### src/rtl/vga_line_fetch_ctrl_pkg.sv
// Shared vga definitions: timing constants, fetch FSM encoding and the
// read-return tag carried alongside framebuffer reads.
package vga_line_fetch_ctrl_pkg;

  localparam int VGA_H_ACTIVE = 640;
  localparam int VGA_V_ACTIVE = 480;
  localparam int VGA_H_TOTAL  = 800;
  localparam int VGA_V_TOTAL  = 525;

  localparam int LB_ADDR_W = 10;
  localparam int CNT_W     = 12;

  localparam logic [1:0] ST_IDLE  = 2'd0;
  localparam logic [1:0] ST_FETCH = 2'd1;
  localparam logic [1:0] ST_DRAIN = 2'd2;

  typedef struct packed {
    logic                 valid;
    logic [LB_ADDR_W-1:0] x;
  } rd_tag_t;

  // Line that will be displayed after the current one, wrapping at frame end.
  function automatic logic [CNT_W-1:0] next_line_of(input logic [CNT_W-1:0] v,
                                                    input int v_total);
    return (v == CNT_W'(v_total - 1)) ? '0 : v + 1'b1;
  endfunction

endpackage

### src/rtl/vga_line_fetch_ctrl_if.sv
// Framebuffer RAM port and pixel-writer request port used by the line
// fetch controller.
interface vga_fb_if #(
  parameter int ADDR_W = 19,
  parameter int DATA_W = 24
);
  logic              mem_req;
  logic              mem_we;
  logic [ADDR_W-1:0] mem_addr;
  logic [DATA_W-1:0] mem_wdata;
  logic [DATA_W-1:0] mem_rdata;

  modport master (
    output mem_req, mem_we, mem_addr, mem_wdata,
    input  mem_rdata
  );
  modport slave (
    input  mem_req, mem_we, mem_addr, mem_wdata,
    output mem_rdata
  );
endinterface

interface vga_wr_if #(
  parameter int ADDR_W = 19,
  parameter int DATA_W = 24
);
  logic              wr_valid;
  logic              wr_ready;
  logic [ADDR_W-1:0] wr_addr;
  logic [DATA_W-1:0] wr_data;

  modport master (
    output wr_valid, wr_addr, wr_data,
    input  wr_ready
  );
  modport slave (
    input  wr_valid, wr_addr, wr_data,
    output wr_ready
  );
endinterface

### src/rtl/vga_rd_return_pipe.sv
// Valid/x-index shift register that tracks outstanding framebuffer reads
// until their data arrives; flush drops everything in flight.
module vga_rd_return_pipe
  import vga_line_fetch_ctrl_pkg::*;
#(
  parameter int DEPTH = 3
) (
  input  logic    clk,
  input  logic    rst_n,
  input  logic    flush,
  input  rd_tag_t in_tag,
  output rd_tag_t out_tag
);

  rd_tag_t chain [DEPTH+1];

  assign chain[0] = in_tag;

  generate
    for (genvar gi = 0; gi < DEPTH; gi++) begin : g_stage
      rd_tag_t stage_reg;

      always_ff @(posedge clk or negedge rst_n) begin
        if (!rst_n) begin
          stage_reg <= '0;
        end else if (flush) begin
          stage_reg <= '0;
        end else begin
          stage_reg <= chain[gi];
        end
      end

      assign chain[gi+1] = stage_reg;
    end
  endgenerate

  assign out_tag = chain[DEPTH];

endmodule

### src/rtl/vga_line_fetch_ctrl.sv
// Fetches each upcoming visible line into a ping-pong line buffer and
// shares the single-port framebuffer with a pixel-writer requester.
module vga_line_fetch_ctrl
  import vga_line_fetch_ctrl_pkg::*;
#(
  parameter int H_ACTIVE = VGA_H_ACTIVE,
  parameter int V_ACTIVE = VGA_V_ACTIVE,
  parameter int V_TOTAL  = VGA_V_TOTAL,
  parameter int ADDR_W   = 19,
  parameter int DATA_W   = 24,
  parameter int RD_LAT   = 2,
  parameter int WR_SHARE = 4
) (
  input  logic                 board_clock,
  input  logic                 reset_n,
  input  logic                 pix_ce,
  input  logic [CNT_W-1:0]     h_count,
  input  logic [CNT_W-1:0]     v_count,
  vga_wr_if.slave              wr,
  vga_fb_if.master             fb,
  output logic                 lb_we,
  output logic                 lb_bank,
  output logic [LB_ADDR_W-1:0] lb_addr,
  output logic [DATA_W-1:0]    lb_wdata,
  output logic                 disp_bank,
  output logic                 fetch_busy,
  output logic                 underrun
);

  localparam int SHARE_W = (WR_SHARE > 1) ? $clog2(WR_SHARE) : 1;
  localparam int DRAIN_W = $clog2(RD_LAT + 1);

  logic [1:0]           state_reg, state_next;
  logic [LB_ADDR_W-1:0] x_issue_reg;
  logic [ADDR_W-1:0]    line_base_reg;
  logic [SHARE_W-1:0]   share_cnt_reg;
  logic [DRAIN_W-1:0]   drain_cnt_reg;
  logic                 disp_bank_reg;
  logic                 lb_bank_reg;
  logic                 underrun_reg;
  logic                 run_reg;
  logic                 mem_req_reg;
  logic                 mem_we_reg;
  logic [ADDR_W-1:0]    mem_addr_reg;
  logic [DATA_W-1:0]    mem_wdata_reg;

  logic             ls;
  logic [CNT_W-1:0] next_line;
  logic             start;
  logic             busy;
  logic             abort;
  logic             slot;
  logic             wr_ready_c;
  logic             wr_fire;
  logic             issue;
  logic             last_issue;
  rd_tag_t          pipe_in;
  rd_tag_t          pipe_out;

  assign ls        = pix_ce && (h_count == '0);
  assign next_line = next_line_of(v_count, V_TOTAL);
  assign start     = ls && (next_line < CNT_W'(V_ACTIVE));
  assign busy      = (state_reg == ST_FETCH) || (state_reg == ST_DRAIN);
  assign abort     = ls && busy;
  assign slot      = (share_cnt_reg == SHARE_W'(WR_SHARE - 1));

  // run_reg keeps wr_ready low while reset is held and on the first cycle after.
  assign wr_ready_c = run_reg && !start &&
                      ((state_reg == ST_IDLE) || (state_reg == ST_DRAIN) ||
                       ((state_reg == ST_FETCH) && slot));
  assign wr_fire    = wr.wr_valid && wr_ready_c;

  // A line start always preempts the fetch cycle it lands on.
  assign issue      = (state_reg == ST_FETCH) && !ls && !(slot && wr.wr_valid);
  assign last_issue = issue && (x_issue_reg == LB_ADDR_W'(H_ACTIVE - 1));

  always_comb begin
    state_next = state_reg;
    if (start) begin
      state_next = ST_FETCH;
    end else if (abort) begin
      state_next = ST_IDLE;
    end else begin
      case (state_reg)
        ST_FETCH: if (last_issue) state_next = ST_DRAIN;
        ST_DRAIN: if (drain_cnt_reg == DRAIN_W'(RD_LAT - 1)) state_next = ST_IDLE;
        default:  state_next = state_reg;
      endcase
    end
  end

  always_ff @(posedge board_clock or negedge reset_n) begin
    if (!reset_n) begin
      state_reg     <= ST_IDLE;
      x_issue_reg   <= '0;
      line_base_reg <= '0;
      share_cnt_reg <= '0;
      drain_cnt_reg <= '0;
      disp_bank_reg <= 1'b0;
      lb_bank_reg   <= 1'b0;
      underrun_reg  <= 1'b0;
      run_reg       <= 1'b0;
    end else begin
      state_reg <= state_next;
      run_reg   <= 1'b1;

      if (ls) begin
        disp_bank_reg <= ~disp_bank_reg;
        // Running product next_line*H_ACTIVE, valid as long as every line sees its ls.
        if (next_line == '0) begin
          line_base_reg <= '0;
        end else begin
          line_base_reg <= line_base_reg + ADDR_W'(H_ACTIVE);
        end
      end

      if (start) begin
        x_issue_reg <= '0;
        lb_bank_reg <= disp_bank_reg;
      end else if (issue) begin
        x_issue_reg <= x_issue_reg + 1'b1;
      end

      if (state_reg == ST_FETCH) begin
        share_cnt_reg <= slot ? '0 : share_cnt_reg + 1'b1;
      end

      if (state_reg == ST_DRAIN) begin
        drain_cnt_reg <= drain_cnt_reg + 1'b1;
      end else begin
        drain_cnt_reg <= '0;
      end

      if (abort) begin
        underrun_reg <= 1'b1;
      end
    end
  end

  always_ff @(posedge board_clock or negedge reset_n) begin
    if (!reset_n) begin
      mem_req_reg   <= 1'b0;
      mem_we_reg    <= 1'b0;
      mem_addr_reg  <= '0;
      mem_wdata_reg <= '0;
    end else begin
      mem_req_reg <= issue || wr_fire;
      mem_we_reg  <= wr_fire;
      if (wr_fire) begin
        mem_addr_reg  <= wr.wr_addr;
        mem_wdata_reg <= wr.wr_data;
      end else if (issue) begin
        mem_addr_reg  <= line_base_reg + ADDR_W'(x_issue_reg);
      end
    end
  end

  assign pipe_in.valid = issue;
  assign pipe_in.x     = x_issue_reg;

  vga_rd_return_pipe #(
    .DEPTH (RD_LAT + 1)
  ) u_rd_return_pipe (
    .clk     (board_clock),
    .rst_n   (reset_n),
    .flush   (abort),
    .in_tag  (pipe_in),
    .out_tag (pipe_out)
  );

  // Returns landing on an aborting line start belong to the abandoned line.
  assign lb_we    = pipe_out.valid && !abort;
  assign lb_addr  = pipe_out.x;
  assign lb_wdata = lb_we ? fb.mem_rdata : '0;
  assign lb_bank  = lb_bank_reg;

  assign fb.mem_req   = mem_req_reg;
  assign fb.mem_we    = mem_we_reg;
  assign fb.mem_addr  = mem_addr_reg;
  assign fb.mem_wdata = mem_wdata_reg;

  assign wr.wr_ready  = wr_ready_c;
  assign disp_bank    = disp_bank_reg;
  assign fetch_busy   = busy;
  assign underrun     = underrun_reg;

endmodule

### src/flat_wrapper.sv
// flat-port wrapper written by rule: the top's interface ports become plain ports
module vga_line_fetch_ctrl_flat import vga_line_fetch_ctrl_pkg::*;
#(
  parameter int H_ACTIVE = VGA_H_ACTIVE,
  parameter int V_ACTIVE = VGA_V_ACTIVE,
  parameter int V_TOTAL  = VGA_V_TOTAL,
  parameter int ADDR_W   = 19,
  parameter int DATA_W   = 24,
  parameter int RD_LAT   = 2,
  parameter int WR_SHARE = 4
)
  (board_clock, reset_n, pix_ce, h_count, v_count, lb_we, lb_bank, lb_addr, lb_wdata, disp_bank, fetch_busy, underrun, wr_wr_valid, wr_wr_addr, wr_wr_data, wr_wr_ready, fb_mem_req, fb_mem_we, fb_mem_addr, fb_mem_wdata, fb_mem_rdata);
  vga_wr_if #(.ADDR_W(ADDR_W), .DATA_W(DATA_W)) wr_i ();
  vga_fb_if #(.ADDR_W(ADDR_W), .DATA_W(DATA_W)) fb_i ();
  input  logic board_clock;
  input  logic reset_n;
  input  logic pix_ce;
  input  logic [CNT_W-1:0] h_count;
  input  logic [CNT_W-1:0] v_count;
  output logic lb_we;
  output logic lb_bank;
  output logic [LB_ADDR_W-1:0] lb_addr;
  output logic [DATA_W-1:0] lb_wdata;
  output logic disp_bank;
  output logic fetch_busy;
  output logic underrun;
  input wire logic [$bits(wr_i.wr_valid)-1:0] wr_wr_valid;
  input wire logic [$bits(wr_i.wr_addr)-1:0] wr_wr_addr;
  input wire logic [$bits(wr_i.wr_data)-1:0] wr_wr_data;
  output wire logic [$bits(wr_i.wr_ready)-1:0] wr_wr_ready;
  output wire logic [$bits(fb_i.mem_req)-1:0] fb_mem_req;
  output wire logic [$bits(fb_i.mem_we)-1:0] fb_mem_we;
  output wire logic [$bits(fb_i.mem_addr)-1:0] fb_mem_addr;
  output wire logic [$bits(fb_i.mem_wdata)-1:0] fb_mem_wdata;
  input wire logic [$bits(fb_i.mem_rdata)-1:0] fb_mem_rdata;
  assign wr_i.wr_valid = wr_wr_valid;
  assign wr_i.wr_addr = wr_wr_addr;
  assign wr_i.wr_data = wr_wr_data;
  assign wr_wr_ready = wr_i.wr_ready;
  assign fb_mem_req = fb_i.mem_req;
  assign fb_mem_we = fb_i.mem_we;
  assign fb_mem_addr = fb_i.mem_addr;
  assign fb_mem_wdata = fb_i.mem_wdata;
  assign fb_i.mem_rdata = fb_mem_rdata;
  vga_line_fetch_ctrl #(.H_ACTIVE(H_ACTIVE), .V_ACTIVE(V_ACTIVE), .V_TOTAL(V_TOTAL), .ADDR_W(ADDR_W), .DATA_W(DATA_W), .RD_LAT(RD_LAT), .WR_SHARE(WR_SHARE)) u_core (.board_clock(board_clock), .reset_n(reset_n), .pix_ce(pix_ce), .h_count(h_count), .v_count(v_count), .wr(wr_i), .fb(fb_i), .lb_we(lb_we), .lb_bank(lb_bank), .lb_addr(lb_addr), .lb_wdata(lb_wdata), .disp_bank(disp_bank), .fetch_busy(fetch_busy), .underrun(underrun));
endmodule
### config.mk
export PLATFORM = ihp-sg13g2
export DESIGN_NAME = vga_line_fetch_ctrl_flat
export DESIGN_NICKNAME = d
export VERILOG_FILES = /design/src/rtl/vga_line_fetch_ctrl_pkg.sv /design/src/rtl/vga_line_fetch_ctrl_if.sv /design/src/rtl/vga_rd_return_pipe.sv /design/src/rtl/vga_line_fetch_ctrl.sv /design/src/flat_wrapper.sv
export SDC_FILE = /design/constraint.sdc
export NUM_CORES = 1
export LEC_CHECK = 0
export ABC_CLOCK_PERIOD_IN_PS = 1400
export BUFFER_PORTS_ARGS = -buffer_cell sg13g2_buf_4
export CELL_PAD_IN_SITES_DETAIL_PLACEMENT = 0
export CELL_PAD_IN_SITES_GLOBAL_PLACEMENT = 1
export CORE_UTILIZATION = 25
export CTS_BUF_LIST = sg13g2_buf_4 sg13g2_buf_8
export DETAILED_ROUTE_END_ITERATION = 6
export HOLD_SLACK_MARGIN = 0.02
export MAX_ROUTING_LAYER = Metal4
export PLACE_DENSITY_LB_ADDON = 0.3
export SLEW_MARGIN = 25
export SYNTH_ARGS = -nofsm -noshare
export SYNTH_HDL_FRONTEND = slang
export SYNTH_SLANG_ARGS = --single-unit
### constraint.sdc
create_clock -name board_clock -period 1.4 [get_ports board_clock]
set_input_delay 0.14 -clock board_clock [delete_from_list [all_inputs] [get_ports board_clock]]
set_output_delay 0.14 -clock board_clock [all_outputs]
set_load 0.01 [all_outputs]
Yosys cells after proc, flatten, opt, wreduce, memory -nomap -nowiden. Index checks and enable logic that the tools add are counted.

Eq/ne operators: 8. Order comparisons: 1. Add/subtract/negate cells: 6. Bitwise operators: 1. Multiplexer cells: 17. Reduce and logical (&&, ||, !) cells: 27.

Operators by type and width (count): 2-to-1 mux 19 bit (3); 2-to-1 mux 11 bit (3); logical NOT 12 bit (2); 2-to-1 mux 24 bit (1); 2-to-1 mux 10 bit (2); adder 19 x 10 -> 19 bit (1); adder 19 x 10 -> 19 bit, second input constant (1); adder 12 x 1 -> 12 bit, second input constant (1); == test 12 x 10 -> 1 bit, second input constant (1); logical AND 1 bit (12); less-than comparator 12 x 9 -> 1 bit, second input constant (1); 2-to-1 mux 12 bit (1); 2-to-1 mux 2 bit (6); adder 10 x 1 -> 10 bit, second input constant (1); == test 10 bit, second input constant (1); adder 2 x 1 -> 2 bit, second input constant (2); == test 2 x 1 -> 1 bit, second input constant (2); == test 2 bit, second input constant (2); logical NOT 1 bit (4); logical OR 1 bit (4); inequality test 4 x 1 -> 1 bit, second input constant (1); inequality test 4 x 2 -> 1 bit, second input constant (1); one-hot mux 2 bit (2 select lines) (1); nonzero test 2 bit (2); other kinds (4) (4).

Input port bits: 95. Flip-flop bits (word level): 117. Output and inout port bits: 85.

Depth between registers and ports, before layout. Gate-level depths: netlist of run 1.

Depth after elaboration: 10. Mapped depth: 9.

Cells and area by module. Synthesis of run 1 repeated with hierarchy kept, for this count alone.

Cell total of the unflattened synthesis: 450. Area, all modules: 9416.7 sq um.

Modules (own cells, without submodules): vga_line_fetch_ctrl (area each 7130.6 sq um, instances 1, cells an instance 369); vga_rd_return_pipe (area each 2286.1 sq um, instances 1, cells an instance 81).

Worst setup path after synthesis of run 1. OpenSTA, ideal clock, no wires.

Path kind: input-to-output. Start point: input h_count[4]. End point: output lb_wdata[14]. Stages on the path: 9. Data arrival time: 1.082 ns. Data required time: 1.260 ns. Path slack: 0.178 ns. Cells stage by stage: nor4_2 > nand3_1 > nor2_2 > and2_1 > buf_8 > nor2b_1 > buf_4 > buf_8 > and2_1.

Word-level cells in the longest chain between the ends: 6.

RTL lines: start: declaration (RTL line flat_wrapper.sv:18) `input logic [CNT_W-1:0] h_count;`; logical NOT 12 bit (RTL line vga_line_fetch_ctrl.sv:60) `assign ls = pix_ce && (h_count == '0);`; logical AND 1 bit (RTL line vga_line_fetch_ctrl.sv:60); logical AND 1 bit (RTL line vga_line_fetch_ctrl.sv:64) `assign abort = ls && busy;`; logical NOT 1 bit (RTL line vga_line_fetch_ctrl.sv:172) `assign lb_we = pipe_out.valid && !abort;`; logical AND 1 bit (RTL line vga_line_fetch_ctrl.sv:172); net lb_we (RTL line flat_wrapper.sv:20) `output logic lb_we;`; 2-to-1 mux 24 bit (RTL line vga_line_fetch_ctrl.sv:174) `assign lb_wdata = lb_we ? fb.mem_rdata : '0;`; end: declaration (RTL line flat_wrapper.sv:23) `output logic [DATA_W-1:0] lb_wdata;`.

The timed path passes the listed nets, and every way through them passes these cells.

Worst setup path after layout of run 1.
Start point: register u_core.state_reg[0]. End point: output lb_wdata[3].

Word-level cells in the longest chain between the ends: 6. Elaborated cells on any way between the ends: 7.

RTL lines: start: declaration (RTL line vga_line_fetch_ctrl.sv:33) `logic [1:0] state_reg, state_next;`; start signal: assignment (RTL line vga_line_fetch_ctrl.sv:104) `state_reg <= state_next;`; == test 2 x 1 -> 1 bit / == test 2 bit (equally long branches) (RTL line vga_line_fetch_ctrl.sv:63) `assign busy = (state_reg == ST_FETCH) || (state_reg == ST_DRAIN);`; logical OR 1 bit * (RTL line vga_line_fetch_ctrl.sv:63); logical AND 1 bit * (RTL line vga_line_fetch_ctrl.sv:64); logical NOT 1 bit * (RTL line vga_line_fetch_ctrl.sv:172); logical AND 1 bit * (RTL line vga_line_fetch_ctrl.sv:172); 2-to-1 mux 24 bit * (RTL line vga_line_fetch_ctrl.sv:174).

Every way passes the cells marked *; elsewhere a longest branch is shown, timed or not.

==> results.py, run 1 <==
metrics = {
    "placement": {
        "gp_congestion": 0.705,
        "io_buffers": 179,
        "place_ws_ns": -0.128,
        "post_dp_cell_area_mm2": 0.0121,
        "place_hpwl_um": 16700,
    },
    "synth": {
        "synthCells": 471,
        "syn_area_mm2": 0.00930,
        "synth_compound_area_share_pct": 3.53,
        "ys_seq_area_share_pct": 57.9,
        "synth_seq_cells": 110,
        "synthTopCellsByArea": "dfrbpq_1, mux2_1, and2_1",
        "synth_cell_type_count": 31,
        "synthSimpleGateAreaFrac_pct": 18.9,
        "synth_mux_area_share_pct": 8.00,
        "avgSynthCellArea_um2": 19.8,
        "ys_warn_count": 1,
        "synth_comb_area_leader": "simple AND/OR/NAND/NOR gates",
        "netlist.top_cell.by_area": "dfrbpq_1",
        "synth-xor-area-share_pct": 6.24,
        "synth_top_cell_area_share_pct": 57.9,
        "syn_nets": 566,
    },
    "run_status": {
        "status": "finished, violations left",
        "violations": "max-fanout violations",
    },
    "sta": {
        "grt_setup_unrepaired": "yes",
        "setup_viol": 0,
        "fanout_violations": 1,
        "tightest_slew_ns": 0.263,
        "fin_crit_ns": 1.37,
        "period_share_pct": 97.5,
        "max_slew_margin_pct": 89.5,
        "whs_ns": 0.0872,
        "hold_viol": 0,
        "worst_slack_ns": 0.0349,
        "timing.fmax_mhz": 733,
        "skew_ns": 0.00382,
        "finalSetupTns_ns": 0,
        "drv_slew": 0,
    },
    "floorplan": {
        "die_h_um": 228,
        "die-width_um": 228,
        "die_area_mm2": 0.0519,
        "core-area_mm2": 0.0364,
        "initial_core_util_pct": 25.6,
        "tap_cells": 0,
        "ioPinCount": 180,
        "rows": 50,
    },
    "setup_path": {
        "slowest_stage": "dfrbpq_2",
        "worstSetupEndpointType": "output port",
        "critical_path_class": "flop to output port",
        "r2r_cells": 10,
        "path_cells": "nand2b_2 > buf_2 > nand2_2 > and2_2 > nor2b_2 > buf_2 > buf_8 > and2_1 > buf_8",
        "rrSetupSlack_ns": 0.09,
        "cp_max_fo": 5,
        "r2r-start": "u_core.state_reg[1]",
        "slowest_delay_ns": 0.20,
        "crit_required_ns": 1.26,
        "crit_arrival_ns": 1.23,
        "cp-start-kind": "flop",
        "r2r_end": "u_core.fb.mem_addr[13]",
    },
    "hold_path": {
        "whs_endpoint": "u_core.fb.mem_addr[18]",
        "min_path_cells": 3,
        "hold_start": "wr_wr_addr[18]",
        "hp-class": "primary input to flop",
    },
    "clocking": {
        "cts_made_buffers": 17,
        "hold_buffers": 0,
        "tritoncts": "done",
        "htreeDepth": 4,
        "clk_pin_slew_worst_paths_ns": 0.03,
        "root_buffer": "buf_8",
        "clockBufferDepth": 2,
        "clock_latency_ns": 0.23,
        "clock-sinks": 110,
    },
    "drt": {
        "vias": 3842,
        "routed_wl_um": 20700,
        "first_pass_iters": 4,
        "antenna_left": 0,
        "wl_per_cell_um": 28.4,
        "drc_errors": 0,
        "via_per_inst": 5.28,
        "initialDrtViolationCount": 141,
    },
    "cells_and_area": {
        "insertedDiodeCount": 0,
        "final_common_cell": "buf_4",
        "drive_above_1_share_pct": 33.2,
        "layout.area.seq_mm2": 0.00539,
        "syn_to_final_growth_pct": 39.0,
        "mostFrequentLayoutCells": "buf_4, dfrbpq_1, buf_1",
        "nFillCells": 2304,
        "num-nets-final": 823,
        "post-route-cell-area_mm2": 0.0129,
        "largest_reg_flops": 24,
        "multi_input_area_mm2": 0.00343,
    },
    "global_route": {
        "grt_pass1_wl_um": 31400,
        "grt_max_degree": 17,
        "antenna_found_initial": 0,
        "grt_pass1_vias": 4292,
        "grt-ovfl-total": 0,
        "grt_util_all_layers_pct": 7.43,
    },
    "pwr": {
        "ir_drop_mv": 8.92,
        "power_density_mw_per_mm2": 523,
        "leakagePower_nw": 1560,
    },
    "run": {
        "max-cap-violations": 0,
    },
}
[cell type report]
class	instances	share of cell area, %
clock inverters	2	0.0842
tie cells	1	0.0561
multi-input cells	312	26.6
repair buffers	277	28.1
flip-flops and latches	110	41.7
clock buffers	17	3.10
inverters	9	0.379
[stage by stage]
stage	utilization (%)	instances	power, mW
4_1_cts	35.1	722	6.82
6_report	35.5	728	6.76
3_5_place_dp	33.4	682	5.19
5_1_grt	35.5	728	6.98
2_1_floorplan	-	471	4.70
3_3_place_gp	33.4	682	5.18
[cells by family after synthesis]
group                  count (synthesis)
AND/OR/NAND/NOR                      198
flip-flops                           110
buffers and inverters                 48
multiplexers                          41
XOR/XNOR                              40
AO/OA/AOI/OAI                         33
other                                  1
[Yosys cell counts]
library cell / n
nor2_2: 3
tiehi: 1
nor2b_1: 33
buf_8: 8
nand2b_1: 3
and4_1: 2
xor2_1: 20
dfrbpq_1: 110
nor3_1: 5
nor4_1: 2
mux2_1: 41
nand4_1: 7
buf_4: 2
and3_1: 3
inv_1: 9
a22oi_1: 1
o21ai_1: 20
or2_1: 2
nand2_1: 41
nand3b_1: 2
buf_1: 21
and2_1: 33
a21o_1: 6
nor4_2: 4
a21oi_1: 5
a221oi_1: 1
nand3_1: 21
nor2_1: 36
or3_1: 1
buf_2: 8
xnor2_1: 20
[worst max-delay path, delay by kind of cell, from the launching register on]
family / cells / cell delay [ns]
buffers and inverters: 4 / 0.36
flip-flops: 1 / 0.20
AND/OR/NAND/NOR: 5 / 0.43
[per-layer routing]
layer   global-route usage, %  routed length (um)  vias up
Metal5                      -                   0        -
Metal2                   14.0               12000     1684
Metal4                      0                  71        0
Metal3                   8.12                8660       16
Metal1                      -                   -     2142
[worst max path at each step]
stage                              from                       to  slack (ns)  cells past startpoint
floorplan                    h_count[4]             lb_wdata[14]        0.18                      9
global placement             h_count[4]   u_core.fb.mem_wdata[5]       -0.06                      9
detailed placement           h_count[4]  u_core.fb.mem_wdata[12]       -0.13                      9
CTS                 u_core.state_reg[0]              lb_wdata[3]       0.003                      7
global route        u_core.state_reg[0]              lb_wdata[3]       -0.07                      9
finish              u_core.state_reg[0]              lb_wdata[3]        0.03                      9
[what timing repair did]
| action | in CTS | in global routing |
|---|---|---|
| pin swaps | 0 | 14 |
| setup buffers | 21 | 11 |
| resized for setup | 8 | 18 |
| endpoints found under the setup margin | 25 | 31 |
[where the power goes]
group | internal, mW | switching (mW)
clock | 0.890 | 0.724
combinational | 0.437 | 0.243
sequential | 4.39 | 0.0729
No activity file was read; power rests on OpenSTA's default activity.
==> run 2: changes to the inputs <==
Settings changed: ABC_CLOCK_PERIOD_IN_PS 1400 to 1600.
Clock period 1.4 ns to 1.6 ns, I/O delays scaled along.
==> run 2 against run 1 <==
  * The flow still finishes with violations (max-fanout violations)
  * Critical path depth is 1 lower
  * Combinational power is 14% lower
  * Sequential share of layout area is 1.4 points higher
  * Clock-buffer cell count stayed put
  * Clock power is 13% lower
  * Sequential power is 13% lower
  * Clock skew is 0.0040 ns higher
  * Critical path type unchanged
==> results.py, run 2 (synthesized netlist as in run 1, its figures left out) <==
metrics = {
    "setup_path": {
        "cp_max_fo": 8,
        "slowest_delay_ns": 0.23,
        "cp-start-kind": "flop",
        "critical_path_class": "flop to output port",
        "crit_top_cell": "buf_4",
        "slowest_stage": "dfrbpq_1",
        "worstSetupEndpointType": "output port",
        "path_buf_inv": 3,
        "path_cells": "nand2b_1 > nand2_1 > and2_2 > nor2b_2 > buf_8 > buf_4 > and2_1 > buf_4",
        "crit_family": "simple AND/OR/NAND/NOR gates",
        "crit_required_ns": 1.44,
        "crit_arrival_ns": 1.27,
        "r2r-start": "u_core.line_base_reg[8]",
        "startpoint": "u_core.state_reg[1]",
    },
    "placement": {
        "gp_congestion": 0.696,
        "place_hpwl_um": 16600,
        "io_buffers": 179,
    },
    "sta": {
        "grt_setup_unrepaired": "no",
        "period_share_pct": 89.5,
        "hold_viol": 0,
        "tightest_slew_ns": 0.350,
        "setup_viol": 0,
        "drv_slew": 0,
        "skew_ns": 0.00786,
        "max_slew_margin_pct": 86.0,
        "timing.fmax_mhz": 698,
        "fanout_violations": 1,
        "fin_crit_ns": 1.43,
        "finalSetupTns_ns": 0,
    },
    "global_route": {
        "grt_pass1_vias": 4249,
        "grt_util_all_layers_pct": 7.23,
        "antenna_found_initial": 0,
        "grt_max_degree": 17,
        "grt_pass1_wl_um": 30700,
        "grt-ovfl-total": 0,
    },
    "drt": {
        "initialDrtViolationCount": 133,
        "via_per_inst": 5.43,
        "first_pass_iters": 4,
        "wl_per_cell_um": 28.6,
        "vias": 3776,
        "routed_wl_um": 19900,
        "antenna_left": 0,
        "drc_errors": 0,
    },
    "clocking": {
        "hold_buffers": 0,
        "htreeDepth": 4,
        "clk_pin_slew_worst_paths_ns": 0.03,
        "cts_made_buffers": 17,
        "clock-sinks": 110,
        "tritoncts": "done",
        "root_buffer": "buf_8",
        "clockBufferDepth": 2,
        "clock_latency_ns": 0.24,
    },
    "pwr": {
        "power_density_mw_per_mm2": 472,
        "leakagePower_nw": 1580,
        "ir_drop_mv": 6.41,
        "power_mw": 5.90,
    },
    "cells_and_area": {
        "largest_reg_flops": 24,
        "final_common_cell": "buf_4",
        "num-nets-final": 791,
        "mostFrequentLayoutCells": "buf_4, dfrbpq_1, buf_1",
        "drive_above_1_share_pct": 32.3,
        "nFillCells": 2319,
        "syn_to_final_growth_pct": 34.5,
        "insertedDiodeCount": 0,
    },
    "run_status": {
        "violations": "max-fanout violations",
        "status": "finished, violations left",
    },
    "floorplan": {
        "rows": 50,
        "core-area_mm2": 0.0364,
        "tap_cells": 0,
        "die_h_um": 228,
        "initial_core_util_pct": 25.6,
        "die-width_um": 228,
        "ioPinCount": 180,
        "die_area_mm2": 0.0519,
    },
    "hold_path": {
        "hold_start": "wr_wr_data[14]",
        "hp-class": "primary input to flop",
    },
    "run": {
        "max-cap-violations": 0,
    },
}
## run 2: power by group
group / switching, mW / internal [mW]
logic: 0.207 / 0.381
registers: 0.0651 / 3.84
clock network: 0.633 / 0.778
## run 2: stage by stage
stage	hold WS (ns)	setup slack [ns]	std cells	cell area, um^2	utilization, %
2_1_floorplan	0.245	0.338	471	9300	-
3_3_place_gp	0.249	0.0901	674	12000	33.1
3_5_place_dp	0.250	0.0263	674	12000	33.1
4_1_cts	0.0915	0.00634	693	12400	34.2
5_1_grt	0.0486	0.0103	696	12500	34.4
6_report	0.109	0.167	696	12500	34.4
## run 2: layout make-up
type | count | area (um^2) | share of cell area, %
Clock buffer | 17 | 401 | 3.21
Inverter | 9 | 49.0 | 0.392
Multi-Input combinational cell | 312 | 3420 | 27.3
Tie cell | 1 | 7.26 | 0.0580
Sequential cell | 110 | 5390 | 43.1
Clock inverter | 2 | 10.9 | 0.0870
Timing Repair Buffer | 245 | 3230 | 25.8
## run 2: routing by layer
| layer | vias up | wire length, um | track usage [%] |
|---|---|---|---|
| Metal5 | - | 0 | - |
| Metal4 | 0 | 175 | 0 |
| Metal3 | 25 | 8320 | 8.03 |
| Metal2 | 1678 | 11400 | 13.4 |
| Metal1 | 2073 | - | - |
## run 2: path summary, 6_finish.rpt
check                           cells past startpoint  slack, ns                                 end
min in group asynchronous                           1       0.13  u_core.u_rd_return_pipe.out_tag[8]
worst min-delay path                                2       0.11             u_core.fb.mem_wdata[14]
worst max register to register                      7       0.22              u_core.fb.mem_addr[16]
max in group asynchronous                           3       0.91            u_core.line_base_reg[17]
worst min register to register                      1       0.25  u_core.u_rd_return_pipe.out_tag[3]
worst max-delay path                                8       0.17                        lb_wdata[11]
## run 2: timing repair
item | 4_1_cts | 5_1_grt
setup endpoints to repair | 21 | 21
setup buffers | 0 | 3
resized for setup | 3 | 6
